### src/rtl/sc_game_status.sv
// sc_game_status: lives/level counters with edge-detected events and a transition timer FSM
module sc_game_status #(
    parameter int INIT_LIVES       = 3,
    parameter int MAX_LEVEL        = 4,
    parameter int TRANSITION_TICKS = 25000000
) (
    input  logic       SC_GAME_STATUS_CLOCK_50,
    input  logic       SC_GAME_STATUS_RESET_InLow,
    input  logic       SC_GAME_STATUS_StartGame_InLow,
    input  logic       SC_GAME_STATUS_LifesSignal_InLow,
    input  logic       SC_GAME_STATUS_NextLevel_InLow,
    input  logic       SC_GAME_STATUS_ClearLost_InLow,
    input  logic       SC_GAME_STATUS_TransitionStart_InLow,
    output logic       SC_GAME_STATUS_LifesCounterComparator_OutLow,
    output logic       SC_GAME_STATUS_LevelCounterComparator_OutLow,
    output logic       SC_GAME_STATUS_TransitionDone_OutLow,
    output logic       SC_GAME_STATUS_TransitionBusy_OutHigh,
    output logic [2:0] SC_GAME_STATUS_Lives_OutBUS,
    output logic [2:0] SC_GAME_STATUS_Level_OutBUS
);
    typedef enum logic [1:0] {IDLE, RUN, DONE} state_t;
    state_t      state_q, state_d;
    logic [24:0] cnt_q, cnt_d;
    logic [2:0]  lives_q, lives_d, level_q, level_d;
    logic        lifes_prev_q, next_prev_q, ts_prev_q, armed_q;
    logic        lifes_ev, next_ev, ts_ev;
    // armed_q masks the first cycle after reset so a line held low across release is not an edge
    assign lifes_ev = armed_q & lifes_prev_q & ~SC_GAME_STATUS_LifesSignal_InLow;
    assign next_ev  = armed_q & next_prev_q & ~SC_GAME_STATUS_NextLevel_InLow;
    assign ts_ev    = armed_q & ts_prev_q & ~SC_GAME_STATUS_TransitionStart_InLow;
    always_ff @(posedge SC_GAME_STATUS_CLOCK_50) begin
        if (!SC_GAME_STATUS_RESET_InLow) begin
            state_q      <= IDLE;
            cnt_q        <= '0;
            lives_q      <= '0;
            level_q      <= '0;
            lifes_prev_q <= 1'b1;
            next_prev_q  <= 1'b1;
            ts_prev_q    <= 1'b1;
            armed_q      <= 1'b0;
        end else begin
            state_q      <= state_d;
            cnt_q        <= cnt_d;
            lives_q      <= lives_d;
            level_q      <= level_d;
            lifes_prev_q <= SC_GAME_STATUS_LifesSignal_InLow;
            next_prev_q  <= SC_GAME_STATUS_NextLevel_InLow;
            ts_prev_q    <= SC_GAME_STATUS_TransitionStart_InLow;
            armed_q      <= 1'b1;
        end
    end
    always_comb begin
        lives_d = lives_q;
        level_d = level_q;
        state_d = state_q;
        cnt_d   = cnt_q;
        if (!SC_GAME_STATUS_StartGame_InLow) begin
            lives_d = 3'(INIT_LIVES);
            level_d = '0;
            state_d = IDLE;
            cnt_d   = '0;
        end else begin
            if (!SC_GAME_STATUS_ClearLost_InLow) begin
                lives_d = 3'(INIT_LIVES);
            end else begin
                lives_d = (lifes_ev && lives_q != 3'd0) ? lives_q - 3'd1 : lives_q;
                level_d = (next_ev && level_q != 3'(MAX_LEVEL)) ? level_q + 3'd1 : level_q;
            end
            case (state_q)
                IDLE: begin
                    state_d = ts_ev ? RUN : IDLE;
                    cnt_d   = '0;
                end
                RUN: begin
                    state_d = (cnt_q == 25'(TRANSITION_TICKS - 1)) ? DONE : RUN;
                    cnt_d   = (cnt_q == 25'(TRANSITION_TICKS - 1)) ? '0 : cnt_q + 25'd1;
                end
                default: begin
                    state_d = IDLE;
                    cnt_d   = '0;
                end
            endcase
        end
    end
    assign SC_GAME_STATUS_LifesCounterComparator_OutLow = (lives_q != 3'd0);
    assign SC_GAME_STATUS_LevelCounterComparator_OutLow = (level_q != 3'(MAX_LEVEL));
    assign SC_GAME_STATUS_TransitionDone_OutLow         = (state_q != DONE);
    assign SC_GAME_STATUS_TransitionBusy_OutHigh        = (state_q == RUN);
    assign SC_GAME_STATUS_Lives_OutBUS                  = lives_q;
    assign SC_GAME_STATUS_Level_OutBUS                  = level_q;
endmodule

### config.mk
export PLATFORM = asap7
export DESIGN_NAME = sc_game_status
export DESIGN_NICKNAME = d
export VERILOG_FILES = /design/src/rtl/sc_game_status.sv
export SDC_FILE = /design/constraint.sdc
export NUM_CORES = 1
export LEC_CHECK = 0
export BUFFER_PORTS_ARGS = -buffer_cell BUFx2_ASAP7_75t_R
export CAP_MARGIN = 20
export CORE_ASPECT_RATIO = 0.8
export CORE_MARGIN = 1
export CORE_UTILIZATION = 59
export CORNER = TC
export DETAILED_ROUTE_END_ITERATION = 10
export GPL_ROUTABILITY_DRIVEN = 0
export PLACE_DENSITY = 0.88
export SYNTH_ARGS = -nofsm -noshare
export SYNTH_HDL_FRONTEND = slang
export SYNTH_SLANG_ARGS = --single-unit
### constraint.sdc
# times in ps, capacitances in fF
create_clock -name SC_GAME_STATUS_CLOCK_50 -period 310 [get_ports SC_GAME_STATUS_CLOCK_50]
set_clock_uncertainty 5 [all_clocks]
set_input_delay 46.5 -clock SC_GAME_STATUS_CLOCK_50 [delete_from_list [all_inputs] [get_ports SC_GAME_STATUS_CLOCK_50]]
set_output_delay 46.5 -clock SC_GAME_STATUS_CLOCK_50 [all_outputs]
set_load 3 [all_outputs]
Yosys cells after proc, flatten, opt, wreduce, memory -nomap -nowiden
Cells that the tools add are included.
Cells by class
  add/sub/neg operators: 3
  equality and inequality tests: 5
  mux-type cells: 7
  bitwise logic cells: 12
  reductions and logical operators: 8
Operators with widths (count)
  $add A25 B1 Y25 const B: 1
  $eq A25 B25 Y1 const B: 1
  $mux W2: 4
  $and A1 B1 Y1: 6
  $not A1 Y1: 6
  $pmux W2 S2: 1
  $reduce_and A2 Y1: 2
  $reduce_or A4 Y1: 1
  $add A3 B1 Y3 const B: 1
  $ne A3 B2 Y1 const B: 1
  $ne A3 B3 Y1 const B: 1
  $reduce_and A3 Y1: 1
  $reduce_bool A3 Y1: 1
  $sub A3 B1 Y3 const B: 1
  $eq A2 B1 Y1 const B: 1
  $logic_and A1 B1 Y1: 2
  $logic_not A2 Y1: 1
  $mux W1: 2
  $ne A2 B2 Y1 const B: 1
Storage, ports and cells
  register bits: 37
  bits of input ports: 7
  output and inout port bits: 10
  word-level logic and storage cells: 44

Logic depth before layout (Yosys ltp)
Gate-level depths: netlist (run 1).
  depth after elaboration: 6
  mapped depth: 5
  mapped depth without buffers: 4

Worst setup path after synthesis (run 1)
Ideal clock, no wire load.
  path kind: reg2reg
  start: register cnt_q[0]
  end: register cnt_q[17]
  library setup time: 20.5 ps
  arrival: 245.1 ps
  required time: 284.5 ps
  setup slack: 39.4 ps
  stages on the path, launching flop included: 6
  buffers on the path: 1
  period minus slack after synthesis: 270.6 ps
  cells stage by stage: DFFHQNx1 > OR4x2 > BUFx4f > NOR2x1 > AO31x2 > AND4x2
Between the ends
  cells in the longest elaborated chain, start to end: 2
  elaborated cells on any way between the ends: 3
  those cells by class: add/sub (1); eq/ne (1); reduce/logical (1)
RTL lines
  start, declared: RTL line 23  | logic [24:0] cnt_q, cnt_d;
  start signal, assigned: RTL line 43  | cnt_q <= cnt_d;
  branches (longest 2 deep; another with $add A25 B1 Y25)
Several ways; the timed one is not identified.
A chain may end at the register's enable or synchronous reset.

Worst setup path after layout (run 1)
  start: register cnt_q[2]
  end: register cnt_q[24]
The elaborated chain is that of the path after synthesis.

==> results_dict.tcl, run 1 <==
set metrics [dict create \
    status "complete, no violations" \
    io_buffers 16 \
    cp_data_required_time_ps 355 \
    grt_pass1_wl_um 773 \
    ir_drop_mv 2.64 \
    startpoint_type "flop" \
    synth_most_common_cell "DFFHQNx1" \
    drv_slew 0 \
    wl_m4_um 41 \
    start_util_pct 61.3 \
    ys_seq_elements 37 \
    syn-cell-area_um2 27.5 \
    power_density_nw_per_um2 7300 \
    synth_top_area_cell "DFFHQNx1" \
    max_freq_mhz 3320 \
    nFillCells 240 \
    timing.rr.end "cnt_q[24]$_SDFF_PP0_" \
    worstPathCellList "OR4x2 -> OR2x6 -> OR4x2 -> AND4x2" \
    clk_pin_slew_ps 34 \
    max_cap_violations 0 \
    syn2layout_area_growth_pct 11.4 \
    maxSlewHeadroom_pct 68.9 \
    pin_count 17 \
    cp_slowest_cell "OR4x2" \
    slowest_delay_ps 83 \
    critical-path-top-delay-family "simple AND/OR/NAND/NOR gates" \
    crit_arrival_ps 346 \
    rr_worst_depth 4 \
    highest_layer "M5" \
    yosysTopAreaCellShare_pct 39.2 \
    reg2reg_from "cnt_q[2]$_SDFF_PP0_" \
    n_antenna_cell 0 \
    first_pass_iters 4 \
    synth_async_sr_flop_share_pct 0 \
    vias 1983 \
    cts_tree "done" \
    clock_latency_ps 52 \
    crit_type "reg -> reg" \
    holdCritStartpoint "SC_GAME_STATUS_RESET_InLow" \
    whs_ps 2.76 \
    crit_path_end_kind "flop" \
    postRouteAntennaNets 0 \
    rsz0062_at_grt "false" \
    vias_per_cell 7.26 \
    place_ws_ps 18.6 \
    grt_max_degree 27 \
    fin_crit_sh_pct 97.2 \
    fin_crit_ps 301 \
    drc 0 \
    m2Wirelength_um 192 \
    die-area_um2 78.1 \
    p_leak_nw 27.2 \
    tightest_slew_ps 99.5 \
    synthCells 204 \
    cts.htree.levels 2 \
    critPathMaxFanout 26 \
    core_um2 44.9 \
    crit_path_frequent_cell "OR4x2" \
    postCtsSetupBuffers 0 \
    die_x_um 9.64 \
    ctsHoldBuffers 0 \
    wl_per_cell_um 1.72 \
    row_count 22 \
    setup_viol 0 \
    synth_area_leaders "DFFHQNx1, AND4x2, OR4x1, OR3x1, AO31x2" \
    hold_depth 1 \
    die_h_um 8.11 \
    layout_setup_ws_ps 8.59 \
    synth_cell_types 29 \
    hold_violations 0 \
    cts_resized 0 \
    holdPathEnd "armed_q$_DFF_P_" \
    finalSetupTns_ps 0 \
    syn_nets 211 \
    grt_overflow 0 \
    cts_made_buffers 5 \
    startpoint "cnt_q[2]$_SDFF_PP0_" \
    nNetsFinal 236 \
    track_usage_pct 7.68 \
    wl_m3_um 224 \
    synth_ff_type "DFFHQNx1" \
    ys_warn_count 1 \
    ys_seq_area_share_pct 39.2 \
    cts_sinks 37 \
    path_buf_inv 0 \
    drt_wl_total_um 469 \
    syn_avg_cell_area_um2 0.135 \
    grt_pass1_vias 1800 \
    root_buffer "BUFx2" \
    ys_top_cells_by_count "DFFHQNx1, INVx1, OR3x1" \
    cts_buffer_depth 2 \
    dpl.hpwl_um 348 \
    hp-class "in -> reg" \
    drive_above_1_share_pct 36.2 \
    reg2reg_slack_ps 9 \
    first_iter_violations 37 \
]
-- sequential cells by signal, summed over array words and instances (netlist names) --
name / flops
SC_GAME_STATUS_Level_OutBUS: 3
lifes_prev_q: 1
cnt_q: 25
state_q: 2
ts_prev_q: 1
armed_q: 1
SC_GAME_STATUS_Lives_OutBUS: 3
next_prev_q: 1
-- layout by cell type, fill, tap and decap left out, drive strengths merged --
cell type | netlist | final
OR5 | 6 | 6
BUF | 7 | 32
OR4 | 16 | 16
OA31 | 1 | 1
DFFHQN | 37 | 37
AND4 | 21 | 21
AND3 | 10 | 10
AO21 | 3 | 3
XOR2 | 3 | 3
AOI21 | 1 | 1
AND5 | 3 | 3
NOR2 | 7 | 7
AND2 | 4 | 4
OR3 | 15 | 15
OAI21 | 9 | 9
NOR3 | 3 | 3
NAND2 | 13 | 13
AO31 | 5 | 5
OA21 | 2 | 2
INV | 24 | 24
XNOR2 | 3 | 3
OR2 | 11 | 11
-- where the power goes --
part / internal (mW) / leakage (nW) / switching, mW / total, mW
logic: 0.00515 / 18.5 / 0.00628 / 0.0115
clock network: 0.0255 / 0.546 / 0.0440 / 0.0696
registers: 0.141 / 8.14 / 0.00180 / 0.143
-- how the worst max path moves through the flow --
stage                                 to  slack (ps)  depth (start not counted)
global route        cnt_q[17]$_SDFF_PP0_           4                          4
finish              cnt_q[24]$_SDFF_PP0_           9                          4
floorplan           cnt_q[17]$_SDFF_PP0_          39                          5
detailed placement   cnt_q[0]$_SDFF_PP0_          19                          4
CTS                 cnt_q[16]$_SDFF_PP0_          13                          4
global placement     cnt_q[0]$_SDFF_PP0_          21                          4
-- stage by stage --
step	instances	instance area (µm²)	utilization, %	total power [mW]
6_report	273	30.7	68.3	0.224
5_1_grt	273	30.7	68.3	0.228
4_1_cts	273	30.7	68.3	0.224
3_5_place_dp	266	30.1	67.1	0.161
3_3_place_gp	266	30.1	67.1	0.160
2_1_floorplan	204	27.5	-	0.157
-- cell type report --
| class | instances | area (µm²) | area share, % |
|---|---|---|---|
| Clock buffer | 7 | 0.554 | 1.81 |
| Inverter | 24 | 1.05 | 3.42 |
| Multi-Input combinational cell | 136 | 15.0 | 48.9 |
| Sequential cell | 37 | 10.8 | 35.2 |
| Tap cell | 44 | 1.28 | 4.18 |
| Timing Repair Buffer | 25 | 2.01 | 6.56 |
-- cells by family after synthesis --
logic type,share of synthesized area [%]
simple gates,40.0
flops,39.2
compound gates,11.0
xor+xnor,3.50
buf+inv,6.36
-- routing by layer --
layer | up-vias | track usage (%)
M7 | - | 0
M6 | 0 | 0
M5 | 0 | 1.74
M4 | 21 | 2.32
M3 | 116 | 14.4
M2 | 1061 | 19.1
M1 | 785 | -
(Power assumes the default switching activity.)
==> run 2: changes to the inputs <==
--- a/config.mk
+++ b/config.mk
@@ -13,6 +13,7 @@
 export CORNER = TC
 export DETAILED_ROUTE_END_ITERATION = 10
 export GPL_ROUTABILITY_DRIVEN = 0
+export HOLD_SLACK_MARGIN = 6.0
 export PLACE_DENSITY = 0.88
 export SYNTH_ARGS = -nofsm -noshare
 export SYNTH_HDL_FRONTEND = slang
==> run 2 against run 1 <==
Compared with the run above: critical path depth unchanged; final cell count increased by 1.1%; global-route usage stayed put; first-iteration DRC count is 14% lower; critical path type unchanged; flip-flop and latch count unchanged; fmax is 0.50% lower; hold slack improved by 5.4 ps; critical endpoint is now cnt_q[21]$_SDFF_PP0_; worst setup slack got worse by 1.5 ps; utilization grew 0.49 points; combinational power up 6%.
==> results_dict.tcl, run 2 (synthesis gave the netlist of run 1 again) <==
set metrics [dict create \
    drive_above_1_share_pct 37.1 \
    fin_crit_sh_pct 97.7 \
    cts_tree "done" \
    critical-path-top-delay-family "simple AND/OR/NAND/NOR gates" \
    die_h_um 8.11 \
    hp-class "in -> reg" \
    wl_per_cell_um 1.72 \
    pin_count 17 \
    drv_slew 0 \
    slowest_delay_ps 83 \
    cp_slowest_cell "OR4x2" \
    reg2reg_from "cnt_q[2]$_SDFF_PP0_" \
    path_buf_inv 0 \
    io_buffers 16 \
    setup_viol 0 \
    root_buffer "BUFx2" \
    vias 1988 \
    fin_crit_ps 303 \
    core_um2 44.9 \
    grt_pass1_wl_um 772 \
    start_util_pct 61.3 \
    startpoint "cnt_q[2]$_SDFF_PP0_" \
    cp_data_required_time_ps 356 \
    drt_wl_total_um 475 \
    cts_buffer_depth 2 \
    holdCritStartpoint "SC_GAME_STATUS_NextLevel_InLow" \
    crit_path_end_kind "flop" \
    crit_arrival_ps 349 \
    drc 0 \
    cts_resized 0 \
    dp.cells 266 \
    grt_max_degree 27 \
    tightest_slew_ps 102 \
    clock_latency_ps 52 \
    grt_pass1_vias 1808 \
    crit_path_frequent_cell "OR4x2" \
    ctsHoldBuffers 1 \
    ir_drop_mv 2.68 \
    finalSetupTns_ps 0 \
    critPathMaxFanout 26 \
    grt_overflow 0 \
    status "complete, no violations" \
    cts_made_buffers 5 \
    finish.utilization_pct 68.8 \
    postRouteAntennaNets 0 \
    layout_common_cells "DFFHQNx1, BUFx2, INVx1, OR3x1" \
    die-area_um2 78.1 \
    cts.htree.levels 2 \
    timing.rr.end "cnt_q[21]$_SDFF_PP0_" \
    n_antenna_cell 0 \
    vias_per_cell 7.20 \
    worstPathCellList "OR4x2 -> OR2x6 -> OR4x2 -> AND4x2" \
    holdPathEnd "next_prev_q$_SDFF_PN1_" \
    layout.cells.non_filler 276 \
    crit_type "reg -> reg" \
    max_cap_violations 0 \
    cts_sinks 37 \
    largest_reg_flops 25 \
    p_leak_nw 27.4 \
    first_pass_iters 3 \
    hold_depth 3 \
    whs_ps 8.11 \
    dpl.hpwl_um 348 \
    die_x_um 9.64 \
    row_count 22 \
    power_density_nw_per_um2 7270 \
    track_usage_pct 7.68 \
    clk_pin_slew_ps 34 \
    layout_commonest_cell "DFFHQNx1" \
    reg2reg_slack_ps 7 \
    max_freq_mhz 3300 \
    syn2layout_area_growth_pct 12.2 \
    nNetsFinal 239 \
    postCtsSetupBuffers 0 \
    top_register "cnt_q" \
    startpoint_type "flop" \
    rsz0062_at_grt "false" \
    maxSlewHeadroom_pct 68.0 \
    rr_worst_depth 4 \
    hold_violations 0 \
    first_iter_violations 32 \
]
[run 2: where the power goes]
group	internal [mW]	switching [mW]
clock network	0.0255	0.0440
registers	0.141	0.00179
logic	0.00563	0.00650
[run 2: per-layer routing]
| metal | routed length [µm] | share of wire, % | track usage [%] |
|---|---|---|---|
| M7 | 0 | 0 | 0 |
| M6 | 0 | 0 | 0 |
| M5 | 17 | 3.6 | 1.74 |
| M4 | 44 | 9.3 | 2.37 |
| M3 | 220 | 46 | 14.4 |
| M2 | 192 | 40 | 19.1 |
[run 2: stage by stage]
| step | total power [mW] | cell area, µm² | setup slack [ps] |
|---|---|---|---|
| floorplan | 0.157 | 27.5 | 39.5 |
| global placement | 0.160 | 30.1 | 20.9 |
| detailed placement | 0.161 | 30.1 | 18.6 |
| CTS | 0.224 | 30.7 | 12.6 |
| global route | 0.229 | 30.9 | 3.85 |
| finish | 0.225 | 30.9 | 7.09 |
[run 2: worst reg2reg max path, delay by kind of cell (launching register included)]
kind             cells  stage delay, ps
DFF                  1              66
and+or+nand+nor      4             230
[run 2: worst max path at each step]
stage | end | cells after the start
after floorplan | cnt_q[17]$_SDFF_PP0_ | 5
after global placement | cnt_q[0]$_SDFF_PP0_ | 4
after detailed placement | cnt_q[0]$_SDFF_PP0_ | 4
after CTS | cnt_q[16]$_SDFF_PP0_ | 4
after global routing | cnt_q[17]$_SDFF_PP0_ | 4
final | cnt_q[21]$_SDFF_PP0_ | 4
[run 2: area by class of cell]
cell class | count | area, µm²
timing repair buffer | 28 | 2.23
inverter | 24 | 1.05
clock buffer | 7 | 0.554
fill | 238 | 14.0
sequential | 37 | 10.8
multi-input combinational | 136 | 15.0
tap | 44 | 1.28
==> run 3: changes to the inputs <==
--- a/config.mk
+++ b/config.mk
@@ -14,7 +14,7 @@
 export DETAILED_ROUTE_END_ITERATION = 10
 export GPL_ROUTABILITY_DRIVEN = 0
 export HOLD_SLACK_MARGIN = 6.0
-export PLACE_DENSITY = 0.88
+export PLACE_DENSITY = 0.8
 export SYNTH_ARGS = -nofsm -noshare
 export SYNTH_HDL_FRONTEND = slang
 export SYNTH_SLANG_ARGS = --single-unit
==> run 3 against run 2 <==
Compared with the run above: final cell count unchanged; flip-flop and latch count did not move; non-clock buffer count fell by 1; utilization is 0.26 points higher; count of clock-buffer cells in the layout grew 1; final area is 0.38% higher; critical path type unchanged; register-to-register slack about the same; sequential share of layout area fell by 0.13 points; first-iteration DRC count increased by 13%.
==> results_dict.tcl, run 3 (synthesis gave the netlist of run 1 again) <==
set metrics [dict create \
    nFillCells 236 \
    place_ws_ps 15.4 \
    fin_crit_ps 303 \
    wl_per_cell_um 1.70 \
    top_register "cnt_q" \
    holdCritStartpoint "SC_GAME_STATUS_ClearLost_InLow" \
    hold_depth 2 \
    critPathMaxFanout 26 \
    crit_path_frequent_cell "OR4x2" \
    track_usage_pct 7.64 \
    reg2reg_slack_ps 7 \
    postCtsSetupBuffers 0 \
    startpoint_type "flop" \
    grt_overflow 0 \
    layout_common_cells "DFFHQNx1, BUFx2, INVx1, OR3x1" \
    n_antenna_cell 0 \
    hold_violations 0 \
    cp_data_required_time_ps 356 \
    grt_pass1_wl_um 767 \
    multi_input_area_um2 15.0 \
    start_util_pct 61.3 \
    io_buffers 16 \
    vias 2006 \
    cts_made_buffers 5 \
    finalSetupTns_ps 0 \
    cts_tree "done" \
    timing.rr.end "cnt_q[7]$_SDFF_PP0_" \
    row_count 22 \
    worstPathCellList "OR4x2 -> OR2x6 -> OR4x2 -> AND3x2" \
    finalPower_mw 0.247 \
    layout.area.seq_um2 10.8 \
    cts.htree.levels 2 \
    root_buffer "BUFx2" \
    fin_crit_sh_pct 97.9 \
    slowest_delay_ps 81 \
    layout_commonest_cell "DFFHQNx1" \
    setup_viol 0 \
    cts_sinks 37 \
    cts_buffer_depth 2 \
    max_freq_mhz 3300 \
    drc 0 \
    p_leak_nw 27.2 \
    ir_drop_mv 2.96 \
    clock_latency_ps 52 \
    tightest_slew_ps 102 \
    die_x_um 9.64 \
    rr_worst_depth 4 \
    syn2layout_area_growth_pct 12.7 \
    drive_above_1_share_pct 37.1 \
    crit_type "reg -> reg" \
    largest_reg_flops 25 \
    clk_pin_slew_ps 33 \
    hp-class "in -> reg" \
    maxSlewHeadroom_pct 68.2 \
    crit_arrival_ps 350 \
    rsz0062_at_grt "false" \
    die_h_um 8.11 \
    grt_max_degree 27 \
    crit_path_end_kind "flop" \
    holdPathEnd "SC_GAME_STATUS_Lives_OutBUS[2]$_SDFFE_PN0P_" \
    drt_wl_total_um 469 \
    drv_slew 0 \
    nNetsFinal 238 \
    pin_count 17 \
    first_iter_violations 36 \
    first_pass_iters 3 \
    max_cap_violations 0 \
    layout_setup_ws_ps 6.66 \
    dpl.hpwl_um 344 \
    power_density_nw_per_um2 7950 \
    core_um2 44.9 \
    die-area_um2 78.1 \
    cp_slowest_cell "OR4x2" \
    status "complete, no violations" \
    reg2reg_from "cnt_q[2]$_SDFF_PP0_" \
    vias_per_cell 7.27 \
    grt_pass1_vias 1788 \
    postRouteAntennaNets 0 \
]
[run 3: cell types whose count changed in the layout (fill, tap and decap cells not counted)]
cell / previous run / this run
BUFx10: 0 / 2
BUFx2: 25 / 27
BUFx3: 8 / 6
BUFx4f: 1 / 0
BUFx6f: 1 / 0
[run 3: report_power, final]
| part | switching (mW) | total [mW] | internal, mW |
|---|---|---|---|
| logic | 0.00665 | 0.0126 | 0.00595 |
| clock network | 0.0448 | 0.0912 | 0.0465 |
| registers | 0.00175 | 0.143 | 0.141 |
[run 3: repair_timing]
action,4_1_cts,5_1_grt
hold buffers,3,2
resized for setup,0,0
hold endpoints to repair,3,3
[run 3: critical path, delay by kind of cell, from the launching register on]
family | cells | cell delay, ps
simple gates | 4 | 224
flops | 1 | 65
[run 3: layer usage]
| layer | vias to the layer above | GRT usage [%] | wire length, µm |
|---|---|---|---|
| M1 | 790 | - | - |
| M2 | 1063 | 18.4 | 184 |
| M3 | 128 | 14.3 | 228 |
| M4 | 25 | 2.32 | 40 |
| M5 | 0 | 2.50 | 16 |
| M6 | 0 | 0 | 0 |
| M7 | - | 0 | 0 |
[run 3: layout make-up]
cell class | instances | share of cell area [%]
Inverter | 24 | 3.39
Timing Repair Buffer | 27 | 6.63
Clock buffer | 8 | 2.73
Sequential cell | 37 | 34.8
Multi-Input combinational cell | 136 | 48.3
Tap cell | 44 | 4.14
[run 3: how the worst max path moves through the flow]
stage | startpoint | depth (start not counted) | slack [ps] | to
global route | cnt_q[2]$_SDFF_PP0_ | 4 | 4 | cnt_q[7]$_SDFF_PP0_
floorplan | cnt_q[0]$_SDFF_PP0_ | 5 | 39 | cnt_q[17]$_SDFF_PP0_
finish | cnt_q[2]$_SDFF_PP0_ | 4 | 7 | cnt_q[7]$_SDFF_PP0_
CTS | cnt_q[2]$_SDFF_PP0_ | 4 | 12 | cnt_q[21]$_SDFF_PP0_
detailed placement | cnt_q[2]$_SDFF_PP0_ | 4 | 15 | cnt_q[0]$_SDFF_PP0_
global placement | cnt_q[2]$_SDFF_PP0_ | 4 | 19 | cnt_q[0]$_SDFF_PP0_
[run 3: stage by stage]
stage,hold slack [ps],utilization [%],std cells,cell area [µm²]
final,16.5,69.1,276,31.0
after global routing,12.3,69.1,276,31.0
after CTS,6.67,68.7,274,30.9
after detailed placement,62.0,66.4,263,29.8
after global placement,62.4,66.4,263,29.8
after floorplan,30.9,-,204,27.5
